File: src/rtl/byte_lane_wr_fmt.sv
// byte_lane_wr_fmt
// ----------------
// Write-burst formatter feeding one DDR3 byte lane. A write request plus a
// per-clk_div-cycle data stream becomes the lane's din / din_dm / tin_dq /
// din_dqs / tin_dqs slices (4 time slots per clk_div cycle, slot 0 first on
// the wire). Generates DQS preamble, toggling and postamble and the DQ/DM
// drive window. Back-to-back bursts run seamlessly with continuous DQS.
//
// Optional build macro: BYTE_LANE_WR_FMT_WLEV_EN
//   Adds the wlev_pulse input and a one-cycle WLEV state that emits a single
//   DQS rising edge for write leveling.
//
// Ports
//   clk_div     in   sole clock, rising edge
//   rst         in   asynchronous active-high reset
//   wr_start    in   burst request; accepted only while ready=1
//   wr_len      in   data cycles minus 1, sampled with an accepted wr_start
//   wr_data     in   32-bit slot-major lane data (bit 8*k+i = DQ i, slot k)
//   wr_dm       in   data mask per slot
//   wlev_pulse  in   (macro only) write-leveling pulse request
//   data_req    out  wr_data/wr_dm are consumed at the end of this cycle
//   ready       out  wr_start would be accepted this cycle
//   busy        out  state is not IDLE
//   start_err   out  one-cycle pulse: wr_start arrived while not ready
//   din         out  lane DQ data slices
//   din_dm      out  lane DM slices
//   tin_dq      out  per-slot DQ/DM tristate (1 = high-Z)
//   din_dqs     out  per-slot DQS value
//   tin_dqs     out  per-slot DQS tristate (1 = high-Z)
//
// State table
//   state  | meaning
//   IDLE   | lane released, waiting for a request
//   PRE    | DQS preamble (slots 2,3 driven low), first data fetched
//   DATA   | DQ driven, DQS toggling, cnt = data cycles left after this one
//   POST   | DQS postamble (slots 0,1 driven low)
//   WLEV   | (macro only) single DQS rising edge for write leveling

module byte_lane_wr_fmt #(
  parameter int LEN_BITS = 4
) (
  input  logic                clk_div,
  input  logic                rst,
  input  logic                wr_start,
  input  logic [LEN_BITS-1:0] wr_len,
  input  logic [31:0]         wr_data,
  input  logic [3:0]          wr_dm,
`ifdef BYTE_LANE_WR_FMT_WLEV_EN
  input  logic                wlev_pulse,
`endif
  output logic                data_req,
  output logic                ready,
  output logic                busy,
  output logic                start_err,
  output logic [31:0]         din,
  output logic [3:0]          din_dm,
  output logic [3:0]          tin_dq,
  output logic [3:0]          din_dqs,
  output logic [3:0]          tin_dqs
);

  typedef enum logic [2:0] {
    S_IDLE = 3'd0,
    S_PRE  = 3'd1,
    S_DATA = 3'd2,
    S_POST = 3'd3
`ifdef BYTE_LANE_WR_FMT_WLEV_EN
    ,
    S_WLEV = 3'd4
`endif
  } state_t;

  localparam logic [LEN_BITS-1:0] CNT_ONE = {{(LEN_BITS-1){1'b0}}, 1'b1};

  state_t              state;
  state_t              state_nxt;
  logic [LEN_BITS-1:0] cnt;
  logic [LEN_BITS-1:0] cnt_nxt;
  logic                accept;
  logic                last_data;

  logic                data_req_q;
  logic                data_req_nxt;
  logic                start_err_nxt;
  logic [31:0]         din_nxt;
  logic [3:0]          din_dm_nxt;
  logic [3:0]          tin_dq_nxt;
  logic [3:0]          din_dqs_nxt;
  logic [3:0]          tin_dqs_nxt;

  assign last_data = (state == S_DATA) && (cnt == '0);
  assign ready     = (state == S_IDLE) || last_data;
  assign accept    = wr_start && ready;
  assign busy      = (state != S_IDLE);

  // A seamless follow-on request arrives in the same cycle its first data
  // word has to be fetched, so that one fetch cannot come from a register.
  assign data_req  = data_req_q || (last_data && wr_start);

  // --------------------------------------------------------------------
  // Next state and counter
  // --------------------------------------------------------------------
  always_comb begin
    state_nxt = state;
    cnt_nxt   = cnt;
    case (state)
      S_IDLE: begin
        if (accept) begin
          state_nxt = S_PRE;
          cnt_nxt   = wr_len;
        end
`ifdef BYTE_LANE_WR_FMT_WLEV_EN
        else if (wlev_pulse) begin
          state_nxt = S_WLEV;
        end
`endif
      end
      S_PRE: begin
        state_nxt = S_DATA;
      end
      S_DATA: begin
        if (cnt != '0) begin
          cnt_nxt = cnt - CNT_ONE;
        end else if (accept) begin
          cnt_nxt = wr_len;
        end else begin
          state_nxt = S_POST;
        end
      end
      S_POST: begin
        state_nxt = S_IDLE;
      end
`ifdef BYTE_LANE_WR_FMT_WLEV_EN
      S_WLEV: begin
        state_nxt = S_IDLE;
      end
`endif
      default: begin
        state_nxt = S_IDLE;
        cnt_nxt   = '0;
      end
    endcase
  end

  always_ff @(posedge clk_div or posedge rst) begin
    if (rst) begin
      state <= S_IDLE;
      cnt   <= '0;
    end else begin
      state <= state_nxt;
      cnt   <= cnt_nxt;
    end
  end

  // --------------------------------------------------------------------
  // Registered outputs: decoded from the state being entered, so each
  // output register holds the value belonging to the current state.
  // --------------------------------------------------------------------
  always_comb begin
    tin_dq_nxt    = 4'hf;
    tin_dqs_nxt   = 4'hf;
    din_dqs_nxt   = 4'h0;
    din_nxt       = 32'h0;
    din_dm_nxt    = 4'h0;
    data_req_nxt  = 1'b0;
    start_err_nxt = wr_start && !ready;
    case (state_nxt)
      S_PRE: begin
        tin_dqs_nxt  = 4'b0011;
        data_req_nxt = 1'b1;
      end
      S_DATA: begin
        tin_dq_nxt   = 4'h0;
        tin_dqs_nxt  = 4'h0;
        din_dqs_nxt  = 4'b0101;
        din_nxt      = wr_data;
        din_dm_nxt   = wr_dm;
        data_req_nxt = (cnt_nxt != '0);
      end
      S_POST: begin
        tin_dqs_nxt = 4'b1100;
      end
`ifdef BYTE_LANE_WR_FMT_WLEV_EN
      S_WLEV: begin
        tin_dqs_nxt = 4'h0;
        din_dqs_nxt = 4'b0010;
      end
`endif
      default: begin
      end
    endcase
  end

  always_ff @(posedge clk_div or posedge rst) begin
    if (rst) begin
      din        <= 32'h0;
      din_dm     <= 4'h0;
      tin_dq     <= 4'hf;
      din_dqs    <= 4'h0;
      tin_dqs    <= 4'hf;
      data_req_q <= 1'b0;
      start_err  <= 1'b0;
    end else begin
      din        <= din_nxt;
      din_dm     <= din_dm_nxt;
      tin_dq     <= tin_dq_nxt;
      din_dqs    <= din_dqs_nxt;
      tin_dqs    <= tin_dqs_nxt;
      data_req_q <= data_req_nxt;
      start_err  <= start_err_nxt;
    end
  end

endmodule
File: config.mk
export PLATFORM = asap7
export DESIGN_NAME = byte_lane_wr_fmt
export DESIGN_NICKNAME = d
export VERILOG_FILES = /design/src/rtl/byte_lane_wr_fmt.sv
export SDC_FILE = /design/constraint.sdc
export NUM_CORES = 1
export LEC_CHECK = 0
export BUFFER_PORTS_ARGS = -buffer_cell BUFx2_ASAP7_75t_R
export CAP_MARGIN = 25
export CORE_ASPECT_RATIO = 0.6
export CORE_UTILIZATION = 49
export CORNER = BC
export DETAILED_ROUTE_END_ITERATION = 8
export PLACE_DENSITY = 0.84
export SLEW_MARGIN = 30
export SYNTH_ARGS = -nofsm -noshare
export SYNTH_HDL_FRONTEND = slang
export SYNTH_SLANG_ARGS = --single-unit
File: constraint.sdc
# times in ps, capacitances in fF
create_clock -name clk_div -period 200 [get_ports clk_div]
set_input_delay 10 -clock clk_div [delete_from_list [all_inputs] [get_ports clk_div]]
set_output_delay 10 -clock clk_div [all_outputs]
set_load 3 [all_outputs]
==> results.toml, run 1 <==
[synthesis]
yosysSeqAreaShare_pct = 62.40
synth_top_area_share_pct = 62.40
yosys.area.top_type = "DFFASRHQNx1"
synth_ff_type = "DFFASRHQNx1"
synth-seq-cells = 48
syn_avg_cell_area_um2 = 0.1519
yosysUniqueCellTypes = 25
synthCells = 192
synth_commonest_cells = "DFFASRHQNx1 (48), INVx1 (48), AND2x2 (39), BUFx2 (14), NAND2x1 (7)"
ys_warn_count = 1
ys_top_cells_by_area = "DFFASRHQNx1 (62%), AND2x2 (12%), INVx1 (7.2%), BUFx2 (3.5%), NAND2x1 (2.1%)"
syn_area_um2 = 29.16
synthArstFlopShare_pct = 100.0

[place]
gp_congestion = 0.5873
placed_area_um2 = 38.70
io_buffers = 92
dp_hpwl_um = 472.7

[drt]
routed_wl_um = 812
drt_iter0_markers = 55
drc = 0
firstDrtPassIters = 3
drtAntennaViolNets = 0
drt-wirelength-per-cell_um = 1.681
viasPerCell = 5.414
dr_total_vias = 2615

[grt]
grt_pass1_wl_mm = 1.132
grt_overflow_total = 0
track_usage_pct = 9.697
grt_start_max_net_pins = 41
first_global_vias = 2386

[clocking]
cts_buffer_depth = 2
cts-root-buf = "BUFx2"
tritoncts = "done"
cts.clk_slew.worst_paths_ps = 33
cts_resized = 0
numClockSinks = 48
cts_made_buffers = 5
clock_latency_ps = 42
htreeDepth = 2

[setup_path]
crit_chain = "AND3x1 -> AND4x1 -> INVx1 -> OAI21x1 -> BUFx2"
critPathCaptureType = "primary output"
critPathMaxStageDelay_ps = 53
cp-start-kind = "register"
path_max_fanout = 3
crit_arrival_ps = 183
critPathTopFamily = "flip-flops"
r2r-end = "data_req_q"
r2r_start = "cnt[1]"
worstPathRequired_ps = 190
cp.depth = 5
worstSetupPathType = "register to primary output"
critPathSlowestCell = "DFFASRHQNx1"
crit_buf_inv = 2
rr_worst_depth = 6
r2r_slack_ps = 13

[layout]
fin_nets = 483
syn_to_final_growth_pct = 62.45
drive_above_1_share_pct = 61.00
antenna_cells = 0
final_cell_area_um2 = 47.37

[worst_hold_path]
min-delay-start = "wr_data[29]"
hold_path_end = "din[29]"
min_path_type = "input port to register"
hold_depth = 4

[power]
peakVddDrop_v = 0.02007
power.leakage_nw = 22.47
p_per_area_nw_per_um2 = 42660

[floorplan]
die_w_um = 11.96
core_um2 = 56.03
io_pins = 95
start_util_pct = 52.04
fp.dieH_um = 7.975
dieArea_um2 = 95.37
num_rows = 21

[sta]
finalCriticalPeriod_ps = 193.3
report.final.hold_viol_count = 0
worstMarginPinSlew_ps = 120.2
fmax_mhz = 5172
rsz0062_at_grt = "no"
drv_slew = 0
tns_ps = 0
relSlewSlack_pct = 62.43
fin_skew_ps = 3.529
finalCritPeriodShare_pct = 96.67
setup_viol = 0

[job]
maxCapViolations = 0

[outcome]
status = "completed"
layout make-up:
type | instances | area (um2)
Clock inverter | 2 | 0.1750
Multi-Input combinational cell | 75 | 7.173
Timing Repair Buffer | 211 | 15.72
Inverter | 49 | 2.158
Fill cell | 220 | 8.661
Tap cell | 42 | 1.225
Sequential cell | 48 | 18.20
Clock buffer | 6 | 0.5395
Tie cell | 50 | 2.187
worst min-delay path, cell delays in order:
cell,delay (ps)
BUFx2,11
BUFx2,12
BUFx2,12
AND2x2,13
placed cells by master (no fill, tap or decap), types with 3 or more instances in the layout:
cell,netlist,final
NAND2x1,7,7
OAI21x1,3,3
DFFASRHQNx1,48,48
TIEHIx1,1,48
INVx1,48,48
BUFx6f,3,3
BUFx3,1,8
OA21x2,3,3
AO21x1,4,4
BUFx2,14,205
AND2x2,39,39
kinds of logic (layout without fill, tap and decap cells):
logic type	Yosys count	count (layout)	share of synthesized area [%]
flip-flops	48	48	62.40
buffers and inverters	67	268	12.70
other	2	50	0.3000
AND/OR/NAND/NOR	56	56	17.15
XOR/XNOR	1	1	0.5500
AO/OA/AOI/OAI	18	18	6.900
power by group:
group | leakage [nW] | total (mW) | switching [mW] | internal [mW]
clock network | 0.500 | 0.189 | 0.125 | 0.0645
logic | 16.6 | 1.14 | 0.599 | 0.536
registers | 5.36 | 0.696 | 0.0792 | 0.617
state kept, by name, indices dropped and copies added, names as in the netlist:
name        count
data_req_q      1
state           2
tin_dq          1
din_dm          4
cnt             4
tin_dqs         2
start_err       1
din            32
din_dqs         1
stage by stage:
step,total power [mW],std cells,hold slack [ps],util (%),setup slack [ps]
4_1_cts,1.979,449,0.08532,80.09,6.792
3_3_place_gp,1.759,366,24.17,69.06,22.65
5_1_grt,2.077,483,0.3269,84.54,0.8407
3_5_place_dp,1.774,366,24.35,69.06,18.53
2_1_floorplan,1.498,240,12.27,-,15.69
6_report,2.021,483,0.7655,84.54,6.666
how the worst max path moves through the flow:
| stage | start | to | slack [ps] |
|---|---|---|---|
| CTS | cnt[1] | data_req | 7 |
| detailed placement | cnt[1] | data_req_q | 19 |
| global placement | cnt[1] | data_req_q | 23 |
| global route | cnt[2] | ready | 0.8 |
| floorplan | cnt[0] | data_req_q | 16 |
| finish | cnt[1] | data_req | 7 |
layer usage:
layer  vias to the layer above  track usage (%)  wire [um]
M7                           -                0          0
M6                           0                0          0
M1                         988                -          -
M2                        1341            18.99        248
M5                           0            3.010         41
M4                          51            6.288        121
M3                         235            19.69        400
what timing repair did:
action | in CTS | in global routing
endpoints found under the setup margin | 0 | 1
hold buffers | 75 | 33
endpoints found under the hold margin | 52 | 33
setup buffers | 0 | 1
Power figures use the tool's default switching activity.
==> run 2, diff against run 1 <==
Settings changed: ABC_AREA from default to 1, CORE_UTILIZATION 49 to 50, CTS_CLUSTER_SIZE from default to 12.
==> results.toml, run 2 <==
[outcome]
status = "completed"

[floorplan]
core_um2 = 59.98
dieArea_um2 = 98.70
die_w_um = 12.18
io_pins = 95
start_util_pct = 51.80
num_rows = 22
fp.dieH_um = 8.106

[drt]
wl_m2_um = 234
drt-wirelength-per-cell_um = 1.566
routed_wl_um = 786
drtAntennaViolNets = 0
dr_total_vias = 2615
drt_iter0_markers = 49
viasPerCell = 5.209
firstDrtPassIters = 4
drc = 0
dr_wl_m4_um = 109
wl_m3_um = 399

[sta]
setup_ws_ps = 3.601
report.final.hold_viol_count = 0
tns_ps = 0
setup_viol = 0
worstMarginPinSlew_ps = 87.83
relSlewSlack_pct = 72.55
drv_slew = 0
fmax_mhz = 5092
rsz0062_at_grt = "yes"
timing.hold.ws_ps = 1.011
finalCriticalPeriod_ps = 196.4
finalCritPeriodShare_pct = 98.20
fin_skew_ps = 4.135

[place]
gp_congestion = 0.5074
dp_hpwl_um = 468.6
post-place-ws_ps = 12.96
placed_area_um2 = 40.52
dp.cells = 380
io_buffers = 92

[synthesis]
synth-seq-cells = 48
synth_commonest_cells = "INVx1 (53), DFFASRHQNx1 (48), AND2x2 (29)"
yosys.area.top_type = "DFFASRHQNx1"
ys_top_cells_by_area = "DFFASRHQNx1 (59%), AND2x2 (8.2%), INVx1 (7.5%), AND2x4 (4.7%), NAND2x1 (2.8%)"
synth.most_common_cell = "INVx1"
syn_avg_cell_area_um2 = 0.1538
yosysSeqAreaShare_pct = 58.56
ys_warn_count = 1
synth_ff_type = "DFFASRHQNx1"
synthCells = 202
syn_area_um2 = 31.07
synth_top_area_share_pct = 58.56
yosysUniqueCellTypes = 25
synthArstFlopShare_pct = 100.0

[layout]
final_common_cell = "BUFx2"
final_cell_mix = "BUFx2 (205), INVx1 (53), DFFASRHQNx1 (48), TIEHIx1 (48), AND2x2 (29)"
fin_nets = 500
final_cell_area_um2 = 49.85
fin_util_pct = 83.11
syn_to_final_growth_pct = 60.44
largest_reg_flops = 32
regMostFlops = "din"
stdcell_count = 502
top_regs = "din x32, cnt x4, din_dm x4"
drive_above_1_share_pct = 60.04
antenna_cells = 0
fillers = 238

[grt]
grt_start_max_net_pins = 21
track_usage_pct = 9.627
grt_pass1_wl_mm = 1.209
grt_overflow_total = 0
first_global_vias = 2576

[clocking]
cts.clk_slew.worst_paths_ps = 32
htreeDepth = 2
numClockSinks = 48
cts_buffer_depth = 2
cts_made_buffers = 5
cts-root-buf = "BUFx2"
tritoncts = "done"
clock_latency_ps = 42
cts_resized = 0

[setup_path]
critPathMaxStageDelay_ps = 57
worstSetupPathType = "register to register"
worstPathRequired_ps = 231
critPathCaptureType = "register"
crit_chain = "NAND2x2 -> NOR3x1 -> AO21x2 -> NOR2x2 -> BUFx6f -> AND2x2 -> BUFx2"
crit_arrival_ps = 227
cp-start-kind = "register"
path_max_fanout = 20
critPathSlowestCell = "DFFASRHQNx1"

[power]
p_clk_share_pct = 9.9
peakVddDrop_v = 0.02367
p_total_mw = 2.301
pwr-share-seq_pct = 30.2
p_switching_mw = 0.9177
p_per_area_nw_per_um2 = 46160
swShare_pct = 39.88
intPower_mw = 1.383
power.leakage_nw = 24.74
combPwrFrac_pct = 59.9

[worst_hold_path]
min_path_type = "input port to register"

[job]
maxCapViolations = 0
run 2: cell count changes after synthesis, sizes merged, moves of 3 or more:
cell   previous run  this run
AOI21             0         3
NAND2             7        12
INV              49        53
OAI21             3         6
NOR3              0         3
AO21              6         3
NOR2              2         9
run 2: cells by family after synthesis:
family,synth area share [%]
xor gates and xnor gates,1.032
AOI/OAI and AO/OA,5.725
buffers and inverters,12.72
other,0.2816
and+or+nand+nor,21.68
DFF,58.56
run 2: final timing paths:
kind,from,to,slack (ps),cells after the start
worst max-delay path,cnt[3],din[11],4,7
worst min-delay path,wr_data[1],din[1],1,4
worst max register to register,cnt[3],din[11],4,7
worst min register to register,cnt[3],cnt[3],66,2
max in group asynchronous,rst,din[23],135,5
min in group asynchronous,rst,din[11],4,4
run 2: worst max-delay path, delay by kind of cell (launching register included):
kind            cells  cell delay, ps
buf+inv             2              30
compound gates      1              26
flops               1              57
simple gates        4              68
run 2: what timing repair did:
item	4_1_cts	5_1_grt
endpoints found under the hold margin	50	7
setup endpoints to repair	1	18
hold buffers	101	7
setup buffers	1	5
pin swaps	0	0
cloned	0	0
run 2: power by group through the flow:
| stage | registers, mW | clock network (mW) | logic (mW) |
|---|---|---|---|
| floorplan | 0.695 | 0 | 0.980 |
| global placement | 0.704 | 0 | 1.21 |
| detailed placement | 0.707 | 0 | 1.22 |
| CTS | 0.693 | 0.227 | 1.33 |
| global route | 0.702 | 0.237 | 1.43 |
| finish | 0.694 | 0.228 | 1.38 |
run 2: per-layer routing:
layer	track usage [%]	up-vias	share of wire [%]
M5	3.478	0	5.5
M1	-	1015	-
M7	0	-	0
M6	0	0	0
M4	4.750	49	14
M2	18.77	1358	30
M3	20.29	193	51
run 2: final cells by class:
type | count | area, um2 | share of cell area (%)
flip-flops and latches | 48 | 18.20 | 36.50
clock buffers | 7 | 0.8311 | 1.667
well taps | 44 | 1.283 | 2.574
clock inverters | 1 | 0.1021 | 0.2047
multi-input cells | 83 | 8.835 | 17.72
inverters | 53 | 2.318 | 4.650
repair buffers | 216 | 16.10 | 32.29
tie cells | 50 | 2.187 | 4.387
==> run 3, diff against run 2 <==
Settings changed: CELL_PAD_IN_SITES_DETAIL_PLACEMENT from default to 1, CELL_PAD_IN_SITES_GLOBAL_PLACEMENT from default to 1, CORE_UTILIZATION 50 to 39, PLACE_DENSITY 0.84 to 0.85.
==> results.toml, run 3 (synthesis gave the netlist of run 2 again) <==
[drt]
drt-wirelength-per-cell_um = 1.874
drtAntennaViolNets = 0
viasPerCell = 5.279
dr_total_vias = 2645
wl_m3_um = 482
drt_iter0_markers = 38
routed_wl_um = 939
dr_wl_m4_um = 107
wl_m2_um = 312
firstDrtPassIters = 3
drc = 0

[grt]
grt_pass1_wl_mm = 1.443
grt_start_max_net_pins = 21
grt_overflow_total = 0
first_global_vias = 2769
track_usage_pct = 9.883

[layout]
drive_above_1_share_pct = 59.42
final_common_cell = "BUFx2"
antenna_cells = 0
largest_reg_flops = 32
regMostFlops = "din"
syn_to_final_growth_pct = 58.80
final_cell_mix = "BUFx2 (196), INVx1 (53), DFFASRHQNx1 (48), TIEHIx1 (48), AND2x2 (29)"
fin_nets = 493
top_regs = "din x32, cnt x4, din_dm x4"
final_cell_area_um2 = 49.34

[setup_path]
critPathMaxStageDelay_ps = 57
path_max_fanout = 18
worstPathRequired_ps = 230
cp_common_cell = "BUFx3"
crit_chain = "BUFx3 -> AND3x2 -> AO21x2 -> NOR2x2 -> BUFx3 -> AND2x2"
crit_arrival_ps = 223
critPathCaptureType = "register"
critPathTopFamily = "flip-flops"
r2r-end = "din[0]"
rr_worst_depth = 6
crit_buf_inv = 2
worstSetupPathType = "register to register"
critPathSlowestCell = "DFFASRHQNx1"
r2r_slack_ps = 7
cp-start-kind = "register"
r2r_start = "state[0]"

[sta]
fin_skew_ps = 2.688
finalCritPeriodShare_pct = 96.29
drv_slew = 0
setup_ws_ps = 7.425
rsz0062_at_grt = "no"
relSlewSlack_pct = 69.32
setup_viol = 0
finalCriticalPeriod_ps = 192.6
worstMarginPinSlew_ps = 98.17
timing.hold.ws_ps = 1.166
report.final.hold_viol_count = 0
fmax_mhz = 5193
tns_ps = 0

[clocking]
cts_buffer_depth = 2
numClockSinks = 48
htreeDepth = 2
cts_made_buffers = 5
clock_latency_ps = 43
tritoncts = "done"
cts-root-buf = "BUFx4"
cts.clk_slew.worst_paths_ps = 20
cts_resized = 0

[worst_hold_path]
hold_depth = 4
min-delay-start = "wr_data[5]"
hold_path_end = "din[5]"
min_path_type = "input port to register"

[floorplan]
fp.dieH_um = 8.913
dieArea_um2 = 120.5
num_rows = 25
io_pins = 95
start_util_pct = 40.21
die_w_um = 13.52
core_um2 = 77.27

[outcome]
status = "completed"

[power]
p_per_area_nw_per_um2 = 45120
peakVddDrop_v = 0.009692
power.leakage_nw = 24.13

[job]
maxCapViolations = 0

[place]
gp_congestion = 0.5308
placed_area_um2 = 40.55
dp_hpwl_um = 548.7
post-place-ws_ps = 9.564
io_buffers = 92
[run 3: how the worst max path moves through the flow]
| stage | start | endpoint | cells past startpoint |
|---|---|---|---|
| global route | cnt[0] | din[0] | 6 |
| CTS | cnt[1] | din[4] | 6 |
| finish | state[0] | din[0] | 6 |
| floorplan | cnt[2] | din[13] | 7 |
| detailed placement | cnt[1] | din[4] | 6 |
| global placement | state[0] | din[10] | 6 |
[run 3: tightest hold or removal path: cells and delay by family]
family,cells,cell delay (ps)
AND/OR/NAND/NOR,1,13
buffers and inverters,3,35
[run 3: area by class of cell]
class	instances	area, um2
fill	638	27.94
sequential	48	18.20
timing repair buffer	209	15.50
multi-input combinational	83	8.835
inverter	53	2.318
tie	50	2.187
tap	50	1.458
clock buffer	7	0.7582
clock inverter	1	0.08748
[run 3: layer usage]
layer | global-route usage (%) | vias up | share of wire [%]
M1 | - | 1001 | -
M2 | 18.96 | 1425 | 33
M3 | 22.28 | 174 | 51
M4 | 4.163 | 45 | 11
M5 | 2.315 | 0 | 4.0
M6 | 0 | 0 | 0
M7 | 0 | - | 0
[run 3: where the power goes]
| part | internal [mW] | leakage [nW] | switching (mW) |
|---|---|---|---|
| clock network | 0.0923 | 0.641 | 0.119 |
| logic | 0.597 | 18.2 | 0.721 |
| registers | 0.616 | 5.27 | 0.0805 |
| total | 1.31 | 24.1 | 0.921 |
[run 3: stage by stage]
step | total power [mW] | utilization (%) | instances
5_1_grt | 2.300 | 63.85 | 501
3_3_place_gp | 1.908 | 52.47 | 385
3_5_place_dp | 1.929 | 52.47 | 385
2_1_floorplan | 1.676 | - | 250
4_1_cts | 2.180 | 63.02 | 493
6_report | 2.226 | 63.85 | 501
[run 3: timing repair]
item | CTS | global route
hold buffers | 99 | 4
pin swaps | 1 | 0
setup endpoints to repair | 1 | 18
hold endpoints to repair | 48 | 4
setup buffers | 1 | 4
